## config.mk

```make
export PLATFORM = ihp-sg13g2
export DESIGN_NAME = fifo_bus_master
export DESIGN_NICKNAME = d
export VERILOG_FILES = /design/src/rtl/fifo_bus_master_pkg.sv /design/src/rtl/fifo_bus_master.sv
export SDC_FILE = /design/constraint.sdc
export NUM_CORES = 1
export LEC_CHECK = 0
export BUFFER_PORTS_ARGS = -buffer_cell sg13g2_buf_4
export CAP_MARGIN = 30
export CORE_MARGIN = 35
export CORE_UTILIZATION = 52
export DETAILED_ROUTE_END_ITERATION = 10
export GPL_TIMING_DRIVEN = 0
export PLACE_DENSITY = 0.95
export SYNTH_ARGS = -nofsm -noshare
export SYNTH_HDL_FRONTEND = slang
export SYNTH_SLANG_ARGS = --single-unit
export TNS_END_PERCENT = 10
```

## constraint.sdc

```tcl
create_clock -name clk -period 5.7 [get_ports clk]
set_clock_uncertainty 0.05 [all_clocks]
set_input_delay 1.14 -clock clk [delete_from_list [all_inputs] [get_ports clk]]
set_output_delay 1.14 -clock clk [all_outputs]
set_load 0.01 [all_outputs]
```

## src/rtl/fifo_bus_master_pkg.sv

```systemverilog
// Shared definitions for the command FIFO / bus master slice: command
// field positions, the command record and the master FSM state encoding.
package fifo_bus_master_pkg;

    // Command word layout as presented at the FIFO head
    localparam int CMD_W   = 41;
    localparam int WE_BIT  = 40;
    localparam int ADDR_HI = 39;
    localparam int ADDR_LO = 32;
    localparam int DATA_HI = 31;
    localparam int DATA_LO = 0;
    localparam int ADDR_W  = ADDR_HI - ADDR_LO + 1;
    localparam int DATA_W  = DATA_HI - DATA_LO + 1;
    localparam int WAIT_W  = 8;

    // Master FSM states
    typedef enum logic [0:0] {
        ST_IDLE = 1'b0,
        ST_REQ  = 1'b1
    } state_t;

    // Decoded command record
    typedef struct packed {
        logic              we;
        logic [ADDR_W-1:0] addr;
        logic [DATA_W-1:0] wdata;
    } cmd_t;

    // Split a raw FIFO word into its command fields
    function automatic cmd_t unpack_cmd(input logic [CMD_W-1:0] raw);
        cmd_t c;
        c.we    = raw[WE_BIT];
        c.addr  = raw[ADDR_HI:ADDR_LO];
        c.wdata = raw[DATA_HI:DATA_LO];
        return c;
    endfunction

    // Increment an 8-bit count, sticking at all-ones
    function automatic logic [7:0] sat_inc8(input logic [7:0] v);
        logic [7:0] r;
        if (v == 8'hFF) begin
            r = v;
        end else begin
            r = v + 8'd1;
        end
        return r;
    endfunction

endpackage

```

## src/rtl/fifo_bus_master.sv

```systemverilog
// Pops commands from a FIFO head and issues them one at a time on a simple
// req/ack bus. Reads return a one-cycle response strobe; a command that is
// not acknowledged within TIMEOUT request cycles is dropped with an err
// strobe and counted in a saturating error counter.
module fifo_bus_master
    import fifo_bus_master_pkg::*;
#(
    parameter int TIMEOUT = 255
) (
    input  logic              clk,
    input  logic              rst,
    input  logic [CMD_W-1:0]  fifo_data,
    input  logic              fifo_empty,
    output logic              fifo_rd,
    output logic              bus_req,
    output logic              bus_we,
    output logic [ADDR_W-1:0] bus_addr,
    output logic [DATA_W-1:0] bus_wdata,
    input  logic              bus_ack,
    input  logic [DATA_W-1:0] bus_rdata,
    output logic              rsp_valid,
    output logic [DATA_W-1:0] rsp_data,
    output logic              err,
    output logic [7:0]        err_count
);

    // Last wait-counter value before the request is abandoned
    localparam logic [WAIT_W-1:0] WAIT_LAST = WAIT_W'(TIMEOUT - 1);

    state_t              state_r;
    state_t              state_next_s;
    logic [WAIT_W-1:0]   wait_r;
    cmd_t                cmd_r;
    logic                rsp_valid_r;
    logic [DATA_W-1:0]   rsp_data_r;
    logic                err_r;
    logic [7:0]          err_count_r;
    logic                pop_s;
    logic                ack_s;
    logic                timeout_s;

    // Next-state decode; ack is checked before the timeout so it wins a tie
    always_comb begin
        state_next_s = state_r;
        pop_s        = 1'b0;
        ack_s        = 1'b0;
        timeout_s    = 1'b0;
        case (state_r)
            ST_IDLE: begin
                if (!fifo_empty && !rst) begin
                    pop_s        = 1'b1;
                    state_next_s = ST_REQ;
                end else begin
                    state_next_s = ST_IDLE;
                end
            end
            ST_REQ: begin
                if (bus_ack) begin
                    ack_s        = 1'b1;
                    state_next_s = ST_IDLE;
                end else if (wait_r == WAIT_LAST) begin
                    timeout_s    = 1'b1;
                    state_next_s = ST_IDLE;
                end else begin
                    state_next_s = ST_REQ;
                end
            end
            default: begin
                state_next_s = ST_IDLE;
            end
        endcase
    end

    // FSM state register
    always_ff @(posedge clk or posedge rst) begin
        if (rst) begin
            state_r <= ST_IDLE;
        end else begin
            state_r <= state_next_s;
        end
    end

    // Request-cycle counter: cleared on pop, counts unacknowledged REQ cycles
    always_ff @(posedge clk or posedge rst) begin
        if (rst) begin
            wait_r <= {WAIT_W{1'b0}};
        end else if (pop_s) begin
            wait_r <= {WAIT_W{1'b0}};
        end else if ((state_r == ST_REQ) && !ack_s && !timeout_s) begin
            wait_r <= wait_r + WAIT_W'(1);
        end else begin
            wait_r <= wait_r;
        end
    end

    // Command latch: FIFO head is captured only in the pop cycle
    always_ff @(posedge clk or posedge rst) begin
        if (rst) begin
            cmd_r <= '0;
        end else if (pop_s) begin
            cmd_r <= unpack_cmd(fifo_data);
        end else begin
            cmd_r <= cmd_r;
        end
    end

    // Read response: one-cycle strobe, data held between reads
    always_ff @(posedge clk or posedge rst) begin
        if (rst) begin
            rsp_valid_r <= 1'b0;
            rsp_data_r  <= {DATA_W{1'b0}};
        end else if (ack_s && !cmd_r.we) begin
            rsp_valid_r <= 1'b1;
            rsp_data_r  <= bus_rdata;
        end else begin
            rsp_valid_r <= 1'b0;
            rsp_data_r  <= rsp_data_r;
        end
    end

    // Timeout strobe and saturating timeout count
    always_ff @(posedge clk or posedge rst) begin
        if (rst) begin
            err_r       <= 1'b0;
            err_count_r <= 8'd0;
        end else if (timeout_s) begin
            err_r       <= 1'b1;
            err_count_r <= sat_inc8(err_count_r);
        end else begin
            err_r       <= 1'b0;
            err_count_r <= err_count_r;
        end
    end

    assign fifo_rd   = pop_s;
    assign bus_req   = (state_r == ST_REQ);
    assign bus_we    = cmd_r.we;
    assign bus_addr  = cmd_r.addr;
    assign bus_wdata = cmd_r.wdata;
    assign rsp_valid = rsp_valid_r;
    assign rsp_data  = rsp_data_r;
    assign err       = err_r;
    assign err_count = err_count_r;

endmodule

```

==> results.sh, run 1 <==
export IMPL_path_class="input port to output port"
export IMPL_cts_buffer_depth=2
export IMPL_synthMuxAreaShare_pct=20.5
export IMPL_yosysSeqAreaShare_pct=68.7
export IMPL_crit_path_end_kind="output port"
export IMPL_cts_tree="built"
export IMPL_h_tree_depth=4
export IMPL_place_hpwl_um=15100
export IMPL_overflow=0
export IMPL_ctsHoldBuffers=0
export IMPL_syn_num_nets=317
export IMPL_synth_comb_area_leader="multiplexers"
export IMPL_syn2layout_area_growth_pct=44.6
export IMPL_clk_pin_slew_ns=0.03
export IMPL_yosys_warnings=1
export IMPL_final_hold_viol_count=0
export IMPL_violations="max-fanout violations"
export IMPL_detail_route_antenna_nets=0
export IMPL_final_core_util_pct=80.2
export IMPL_grt_max_degree=17
export IMPL_die_area_um2=33200
export IMPL_antenna_found_initial=0
export IMPL_fin_crit_ns=3.14
export IMPL_antenna_cells=0
export IMPL_die_w_um=182
export IMPL_setup_tns_ns=0
export IMPL_powerDensity_nw_per_um2=198
export IMPL_vdd_drop_max_v=0.00193
export IMPL_p_leak_nw=247
export IMPL_num_tap_cells=0
export IMPL_synthesis_area_um2=6560
export IMPL_synth_seq_cells=92
export IMPL_synth_compound_area_share_pct=0.470
export IMPL_ys_types=22
export IMPL_nNetsFinal=521
export IMPL_ios=162
export IMPL_start_kind="input port"
export IMPL_grt_pass1_wl_um=25300
export IMPL_cp_required_ns=4.51
export IMPL_maxCapViolCount=0
export IMPL_drt_iter0_markers=113
export IMPL_post_route_period_util_pct=55.2
export IMPL_grt_pass1_vias=2813
export IMPL_first_pass_iters=5
export IMPL_slew_violations=0
export IMPL_drc=0
export IMPL_cts_buffers=17
export IMPL_numPortBuffers=161
export IMPL_synth_simple_area_share_pct=5.28
export IMPL_postSynthCellCount=240
export IMPL_crit_arrival_ns=1.95
export IMPL_grt_use_total_pct=7.23
export IMPL_die_h_um=182
export IMPL_hold_class="flop to flop"
export IMPL_gp_congestion=0.587
export IMPL_postCtsSetupBuffers=0
export IMPL_crit_fanout=8
export IMPL_vias=2552
export IMPL_drv_fanout=1
export IMPL_cts_repair_resized=0
export IMPL_status="finished, violations left"
export IMPL_avgRoutedWirePerCell_um=40.6
export IMPL_start_util_pct=55.4
export IMPL_core_area_um2=11800
export IMPL_syn_area_per_cell_um2=27.3
export IMPL_clock_fmax_ghz=0.318
export IMPL_row_count=28
export IMPL_synth_xor_area_share_pct=2.88
export IMPL_timing_slew_headroom_pct=90.4
export IMPL_worst_pin_slew_ns=0.242
export IMPL_routed_wl_um=18100
export IMPL_vias_per_cell=5.72
export IMPL_cts_root_buf="buf_4"
export IMPL_timing_hold_ws_ns=0.269
export IMPL_cts_sinks=92
export IMPL_finalSetupViolCount=0
export IMPL_power_w=0.00188
export IMPL_layout_drive_gt1_share_pct=40.4
export IMPL_rsz0062_at_grt="false"
export IMPL_clk_latency_ns=0.33
## routing by layer
metal	wire [µm]	vias up	track usage (%)
Metal3	8350	16	11.9
Metal2	9580	1216	17.6
Metal5	0	-	0
Metal1	-	1320	-
Metal4	162	0	0
## power by group
part	internal (W)	switching, W
Clock	0.000214	0.000157
Sequential	0.00106	0.0000609
Combinational	0.000241	0.000145
## worst max-delay path: stages
cell    delay [ns]
buf_4         0.06
nor3_1        0.11
buf_1         0.18
buf_1         0.13
buf_1         0.18
buf_4         0.15
## through the flow
step                cell area [µm²]  setup slack, ns  std cells
floorplan                      6560             2.71        240
finish                         9490             2.56        446
detailed placement             9070             2.52        425
global placement               8900             2.17        401
CTS                            9490             2.52        446
global route                   9490             2.46        446
## layout by cell type, fill, tap and decap left out
cell type  Yosys  routed
a21o_1         1       1
a21oi_1        1       1
and2_1         1       1
buf_1         10      34
buf_4          1     163
buf_8          0      16
dfrbpq_1      92      92
inv_1          9      13
inv_4          1       1
mux2_1        74      74
nand2_1        2       2
nand2b_1       1       1
nand3_1        4       4
nand3b_1       4       4
nand4_1        6       6
nor2_1        10      10
nor2b_1        1       1
nor3_1         5       5
nor4_1         2       2
o21ai_1        1       1
or3_1          1       1
xnor2_1        8       8
xor2_1         5       5
## synthesized netlist by cell type, drive strengths merged
| library cell | n | area [µm²] |
|---|---|---|
| or3 | 1 | 12.7 |
| inv | 10 | 59.9 |
| dfrbpq | 92 | 4510 |
| a21oi | 1 | 9.07 |
| xor2 | 5 | 72.6 |
| nor2 | 10 | 72.6 |
| xnor2 | 8 | 116 |
| nand3 | 4 | 36.3 |
| nand3b | 4 | 50.8 |
| nor2b | 1 | 9.07 |
| nand4 | 6 | 65.3 |
| nand2 | 2 | 14.5 |
| nor4 | 2 | 21.8 |
| and2 | 1 | 9.07 |
| mux2 | 74 | 1340 |
| buf | 11 | 87.1 |
| nand2b | 1 | 9.07 |
| a21o | 1 | 12.7 |
| nor3 | 5 | 45.4 |
| o21ai | 1 | 9.07 |
## worst paths after layout
path | startpoint | depth (start not counted) | slack [ns] | end
setup reg to reg | bus_req$_DFF_PP0_ | 5 | 4.37 | bus_wdata[1]$_DFFE_PP0P_
setup / recovery | fifo_empty | 6 | 2.56 | fifo_rd
min in group asynchronous | rst | 4 | 1.22 | bus_wdata[18]$_DFFE_PP0P_
max in group asynchronous | rst | 6 | 3.77 | rsp_data[3]$_DFFE_PP0P_
hold / removal | err_count[1]$_DFFE_PP0P_ | 1 | 0.27 | err_count[1]$_DFFE_PP0P_
hold reg to reg | err_count[1]$_DFFE_PP0P_ | 1 | 0.27 | err_count[1]$_DFFE_PP0P_
## kinds of logic (layout without fill, tap and decap cells)
family / after synthesis / in the layout
muxes: 74 / 74
DFF: 92 / 92
xor gates and xnor gates: 13 / 13
buffers and inverters: 21 / 227
and+or+nand+nor: 37 / 37
AOI/OAI and AO/OA: 3 / 3
## sequential cells by signal (all words and copies together), names as in the netlist
name and cells:
bus_addr 8, bus_req 1, bus_wdata 32, bus_we 1, err 1, err_count 8
rsp_data 32, rsp_valid 1, wait_r 8
## area by class of cell
class | count | area, µm²
multi-input combinational | 127 | 1910
fill | 396 | 2350
clock inverter | 4 | 21.8
clock buffer | 17 | 392
inverter | 10 | 59.9
buffer | 11 | 87.1
sequential | 92 | 4510
timing repair buffer | 185 | 2510
No activity file was read; power rests on OpenSTA's default activity.
==> run 2, diff against run 1 <==
Settings changed: CORE_UTILIZATION 52 to 44, PLACE_DENSITY 0.95 to 0.89.
Clock period 5.7 ns to 2.6 ns, I/O delays scaled along.
==> run 2 against run 1 <==
Against the previous run: the flow still finishes with violations (max-fanout violations); sequential power grew 120%; routed wire length fell by 6.4%; core utilization fell by 14 points; non-clock buffer count did not move; flip-flop and latch count did not move; highest routed layer unchanged.
==> results.sh, run 2 (same netlist as run 1, synthesis figures left out) <==
export IMPL_status="finished, violations left"
export IMPL_violations="max-fanout violations"
export IMPL_fin_crit_ns=1.89
export IMPL_grt_pass1_wl_um=23500
export IMPL_hp_start="err_count[1]$_DFFE_PP0P_"
export IMPL_crit_fanout=8
export IMPL_cts_root_buf="buf_4"
export IMPL_first_pass_iters=4
export IMPL_final_seq_area_um2=4510
export IMPL_final_common_cell="buf_4"
export IMPL_crit_path_max_incr_delay_ns=0.18
export IMPL_maxCapViolCount=0
export IMPL_grt_pass1_vias=2736
export IMPL_antenna_cells=0
export IMPL_cts_tree="built"
export IMPL_powerDensity_nw_per_um2=430
export IMPL_die_w_um=192
export IMPL_clk_pin_slew_ns=0.03
export IMPL_vias_per_cell=5.52
export IMPL_n_fill_cell=628
export IMPL_antenna_found_initial=0
export IMPL_drv_fanout=1
export IMPL_drt_iter0_markers=154
export IMPL_crit_family="buffers and inverters"
export IMPL_die_h_um=192
export IMPL_vias=2461
export IMPL_final_cell_mix="163 x buf_4, 92 x dfrbpq_1, 74 x mux2_1, 34 x buf_1, 16 x buf_8"
export IMPL_avgRoutedWirePerCell_um=38.0
export IMPL_crit_arrival_ns=1.32
export IMPL_routed_wl_um=16900
export IMPL_cp_required_ns=2.03
export IMPL_cp_common_cell="buf_1"
export IMPL_cts_repair_resized=0
export IMPL_worst_pin_slew_ns=0.254
export IMPL_timing_critical_path_buf_inv=5
export IMPL_numPortBuffers=161
export IMPL_grt_max_degree=17
export IMPL_layout_drive_gt1_share_pct=40.4
export IMPL_fin_cells=446
export IMPL_path_class="input port to output port"
export IMPL_path_cells="buf_4 > nor3_1 > buf_1 > buf_1 > buf_1 > buf_4"
export IMPL_cts_sinks=92
export IMPL_final_hold_viol_count=0
export IMPL_cts_buffers=17
export IMPL_vdd_drop_max_v=0.00447
export IMPL_detail_route_antenna_nets=0
export IMPL_grt_use_metal2_pct=15.9
export IMPL_final_core_util_pct=66.4
export IMPL_die_area_um2=36900
export IMPL_ios=162
export IMPL_h_tree_depth=4
export IMPL_start_util_pct=45.9
export IMPL_grt_use_metal4_pct=0
export IMPL_ctsHoldBuffers=0
export IMPL_cts_buffer_depth=2
export IMPL_core_area_um2=14300
export IMPL_top_usage_layer="Metal2"
export IMPL_start_kind="input port"
export IMPL_grt_util_metal3_pct=8.97
export IMPL_multi_input_area_um2=1910
export IMPL_p_leak_nw=391
export IMPL_post_route_period_util_pct=72.6
export IMPL_clock_fmax_ghz=0.530
export IMPL_row_count=31
export IMPL_rr_startpoint="wait_r[1]$_DFFE_PP0P_"
export IMPL_clk_latency_ns=0.33
export IMPL_overflow=0
export IMPL_drc=0
export IMPL_nNetsFinal=521
export IMPL_gp_congestion=0.578
export IMPL_finalSetupViolCount=0
export IMPL_crit_start="fifo_empty"
export IMPL_timing_slew_headroom_pct=89.9
export IMPL_syn2layout_area_growth_pct=44.6
export IMPL_placed_cells_incl_taps=425
export IMPL_hold_class="flop to flop"
export IMPL_num_tap_cells=0
export IMPL_slew_violations=0
export IMPL_grt_use_total_pct=6.04
export IMPL_rsz0062_at_grt="false"
export IMPL_cp_slowest_cell="buf_1"
export IMPL_postCtsSetupBuffers=0
export IMPL_place_hpwl_um=14600
export IMPL_crit_path_end_kind="output port"
[run 2: worst reg2reg max path, stage by stage (launching register included)]
cell and delay (ns):
dfrbpq_1 0.24, nand4_1 0.25, or3_1 0.20, buf_4 0.10, inv_4 0.04, nand4_1 0.17, mux2_1 0.17
[run 2: layout make-up]
cell class                      instances  area share, %
Sequential cell                        92           47.5
Timing Repair Buffer                  185           26.5
Multi-Input combinational cell        127           20.1
Clock buffer                           17           4.13
Buffer                                 11          0.918
Inverter                               10          0.631
Clock inverter                          4          0.229
[run 2: worst paths after layout]
kind                                             to  slack (ns)  cells after the start
min in group asynchronous     wait_r[4]$_DFFE_PP0P_        0.53                      3
max                                         fifo_rd        0.71                      6
min                        err_count[1]$_DFFE_PP0P_        0.26                      1
min reg2reg                err_count[1]$_DFFE_PP0P_        0.26                      1
max reg2reg                err_count[6]$_DFFE_PP0P_        1.27                      6
max in group asynchronous  rsp_data[19]$_DFFE_PP0P_        1.28                      6
[run 2: stage by stage]
stage	hold slack [ns]	cell area, µm²	power (W)	setup TNS, ns	setup slack (ns)
3_5_place_dp	0.254	9070	0.00332	0	0.696
3_3_place_gp	0.246	8900	0.00329	-29.66	-0.334
2_1_floorplan	0.249	6560	0.00273	0	0.234
6_report	0.260	9490	0.00408	0	0.712
4_1_cts	0.264	9490	0.00412	0	0.680
5_1_grt	0.277	9490	0.00424	0	0.581
[run 2: report_power, final]
group / internal, W / switching [W] / total [W]
Combinational: 0.000527 / 0.000295 / 0.000822
Sequential: 0.00233 / 0.000127 / 0.00245
Clock: 0.000468 / 0.000330 / 0.000798
Total: 0.00332 / 0.000752 / 0.00408
[run 2: per-layer routing]
layer,share of wire [%],routed length [µm]
Metal5,0,0
Metal4,0.56,95
Metal3,41,6900
Metal2,59,9930
==> run 3, diff against run 2 <==
Settings changed: ABC_AREA from default to 1, PLACE_DENSITY 0.89 to 0.88.
Clock period 2.6 ns to 1.6 ns, I/O delays scaled along.
==> run 3 against run 2 <==
Against the previous run: core utilization shrank 0.98 points; critical path depth did not move; combinational power up 65%; cell count rose by 9.2%; largest power group unchanged; sequential power grew 63%; power increased by 64%; cell area rose by 2.9%; critical endpoint unchanged; worst hold slack got worse by 0.13 ns; clock-buffer cell count stayed put; clock power rose by 65%; area after synthesis increased by 2.9%; the flow still finishes with violations (max-fanout violations).
==> results.sh, run 3 <==
export IMPL_vias=2695
export IMPL_finalSetupViolCount=0
export IMPL_synth_area_leaders="dfrbpq_1 67%, mux2_1 20%, nand2_1 3.2%"
export IMPL_worst_pin_slew_ns=0.379
export IMPL_start_util_pct=45.2
export IMPL_seqPwrFrac_pct=59.9
export IMPL_ctsHoldBuffers=0
export IMPL_drt_iter0_markers=99
export IMPL_cts_buffer_depth=2
export IMPL_dr_wl_metal3_um=8030
export IMPL_cts_tree="built"
export IMPL_die_area_um2=37600
export IMPL_p_int_w=0.00542
export IMPL_vias_per_cell=5.53
export IMPL_maxCapViolCount=0
export IMPL_pwr_share_comb_pct=20.3
export IMPL_antenna_cells=0
export IMPL_cts_buffers=17
export IMPL_p_leak_nw=418
export IMPL_switchingPower_w=0.00126
export IMPL_timing_slew_headroom_pct=84.9
export IMPL_setup_tns_ns=0
export IMPL_grt_max_degree=17
export IMPL_slew_violations=0
export IMPL_drv_fanout=1
export IMPL_clock_fmax_ghz=0.672
export IMPL_ys_types=20
export IMPL_antenna_found_initial=0
export IMPL_final_common_cell="buf_4"
export IMPL_yosysMostFrequentCell="dfrbpq_1"
export IMPL_num_tap_cells=0
export IMPL_row_count=32
export IMPL_drc=0
export IMPL_vdd_drop_max_v=0.0104
export IMPL_numPortBuffers=161
export IMPL_start_kind="flop"
export IMPL_avgRoutedWirePerCell_um=36.3
export IMPL_path_class="flop to output port"
export IMPL_layout_drive_gt1_share_pct=39.0
export IMPL_grt_pass1_vias=3064
export IMPL_rsz0062_at_grt="false"
export IMPL_core_area_um2=14900
export IMPL_yosysSeqAreaShare_pct=66.8
export IMPL_crit_fanout=8
export IMPL_syn2layout_area_growth_pct=44.6
export IMPL_hold_class="input port to flop"
export IMPL_clk_latency_ns=0.33
export IMPL_powerDensity_nw_per_um2=684
export IMPL_violations="max-fanout violations"
export IMPL_wl_metal2_um=9520
export IMPL_fin_crit_ns=1.49
export IMPL_p_sw_share_pct=18.8
export IMPL_gp_congestion=0.583
export IMPL_detail_route_antenna_nets=0
export IMPL_synth_seq_cells=92
export IMPL_clk_pin_slew_ns=0.04
export IMPL_synth_commonest_cells="92 x dfrbpq_1, 73 x mux2_1, 30 x nand2_1, 18 x inv_1, 15 x nor2_1"
export IMPL_grt_use_total_pct=6.37
export IMPL_ios=162
export IMPL_synth_top_cell_area_share_pct=66.8
export IMPL_cts_sinks=92
export IMPL_crit_path_end_kind="output port"
export IMPL_post_route_period_util_pct=93.0
export IMPL_cts_root_buf="buf_4"
export IMPL_h_tree_depth=4
export IMPL_overflow=0
export IMPL_grt_pass1_wl_um=25200
export IMPL_syn_num_nets=354
export IMPL_nNetsFinal=562
export IMPL_final_hold_viol_count=0
export IMPL_yosys_area_top_type="dfrbpq_1"
export IMPL_n_fill_cell=657
export IMPL_power_share_clock_pct=19.8
export IMPL_crit_arrival_ns=1.12
export IMPL_final_cell_mix="162 x buf_4, 91 x dfrbpq_1, 73 x mux2_1, 31 x buf_1, 30 x nand2_1"
export IMPL_routed_wl_um=17700
export IMPL_metal4_length_um=133
export IMPL_yosys_warnings=1
export IMPL_postSynthCellCount=277
export IMPL_die_w_um=194
export IMPL_synth_ff_type="dfrbpq_1"
export IMPL_cp_required_ns=1.23
export IMPL_synthesis_area_um2=6750
export IMPL_die_h_um=194
export IMPL_timing_hold_ws_ns=0.126
export IMPL_place_hpwl_um=15000
export IMPL_status="finished, violations left"
export IMPL_syn_area_per_cell_um2=24.4
export IMPL_first_pass_iters=4
## run 3: cell type report
class | instances | area, µm² | share of cell area (%)
plain buffers | 9 | 87.1 | 0.892
clock buffers | 17 | 392 | 4.01
clock inverters | 4 | 21.8 | 0.223
inverters | 18 | 99.8 | 1.02
multi-input cells | 158 | 2080 | 21.3
flip-flops and latches | 92 | 4510 | 46.2
repair buffers | 189 | 2570 | 26.4
## run 3: worst max-delay path: stages (launching register included)
cell	delay, ns
dfrbpq_2	0.21
nor3_2	0.12
buf_2	0.12
buf_8	0.09
buf_8	0.08
buf_8	0.08
buf_4	0.09
## run 3: power by group through the flow
stage          Clock [W]  Sequential [W]  Combinational, W
2_1_floorplan          0         0.00408          0.000366
3_3_place_gp           0         0.00402           0.00134
3_5_place_dp           0         0.00403           0.00138
4_1_cts          0.00135         0.00401           0.00138
5_1_grt          0.00143         0.00405           0.00146
6_report         0.00132         0.00400           0.00136
## run 3: metal layers
metal | track usage (%) | part of all wire, %
Metal2 | 15.9 | 54
Metal5 | 0 | 0.011
Metal3 | 10.2 | 45
Metal4 | 0 | 0.75
## run 3: what timing repair did
| action | 4_1_cts | 5_1_grt |
|---|---|---|
| resized for setup | 6 | 3 |
| setup endpoints to repair | 1 | 1 |
| hold endpoints to repair | 0 | 0 |
| pin swaps | 1 | 1 |
| gates cloned | 0 | 0 |
| setup buffers | 1 | 3 |
## run 3: path summary, 6_finish.rpt
kind	from	end	slack, ns	cells after the start
setup reg to reg	err_count[0]$_DFFE_PP0P_	err_count[3]$_DFFE_PP0P_	0.18	6
max in group asynchronous	rst	rsp_data[13]$_DFFE_PP0P_	0.47	6
setup / recovery	bus_req$_DFF_PP0_	fifo_rd	0.11	6
min in group asynchronous	rst	bus_wdata[9]$_DFFE_PP0P_	0.31	3
hold / removal	fifo_data[28]	bus_wdata[28]$_DFFE_PP0P_	0.13	2
hold reg to reg	wait_r[5]$_DFFE_PP0P_	wait_r[5]$_DFFE_PP0P_	0.25	2
## run 3: cells by family after synthesis
family / count (synthesis) / synth area share [%]
AOI/OAI and AO/OA: 7 / 0.941
muxes: 73 / 19.6
and+or+nand+nor: 72 / 8.87
xor gates and xnor gates: 6 / 1.29
DFF: 92 / 66.8
buffers and inverters: 27 / 2.53
## run 3: stage by stage
stage | setup slack, ns | std cells | area [µm²] | util, % | power [W]
floorplan | 0.219 | 277 | 6750 | - | 0.00445
global placement | -0.139 | 438 | 9090 | 60.9 | 0.00535
detailed placement | -0.264 | 462 | 9260 | 62.1 | 0.00541
CTS | 0.0184 | 484 | 9710 | 65.1 | 0.00675
global route | 0.0258 | 487 | 9760 | 65.4 | 0.00693
finish | 0.112 | 487 | 9760 | 65.4 | 0.00668
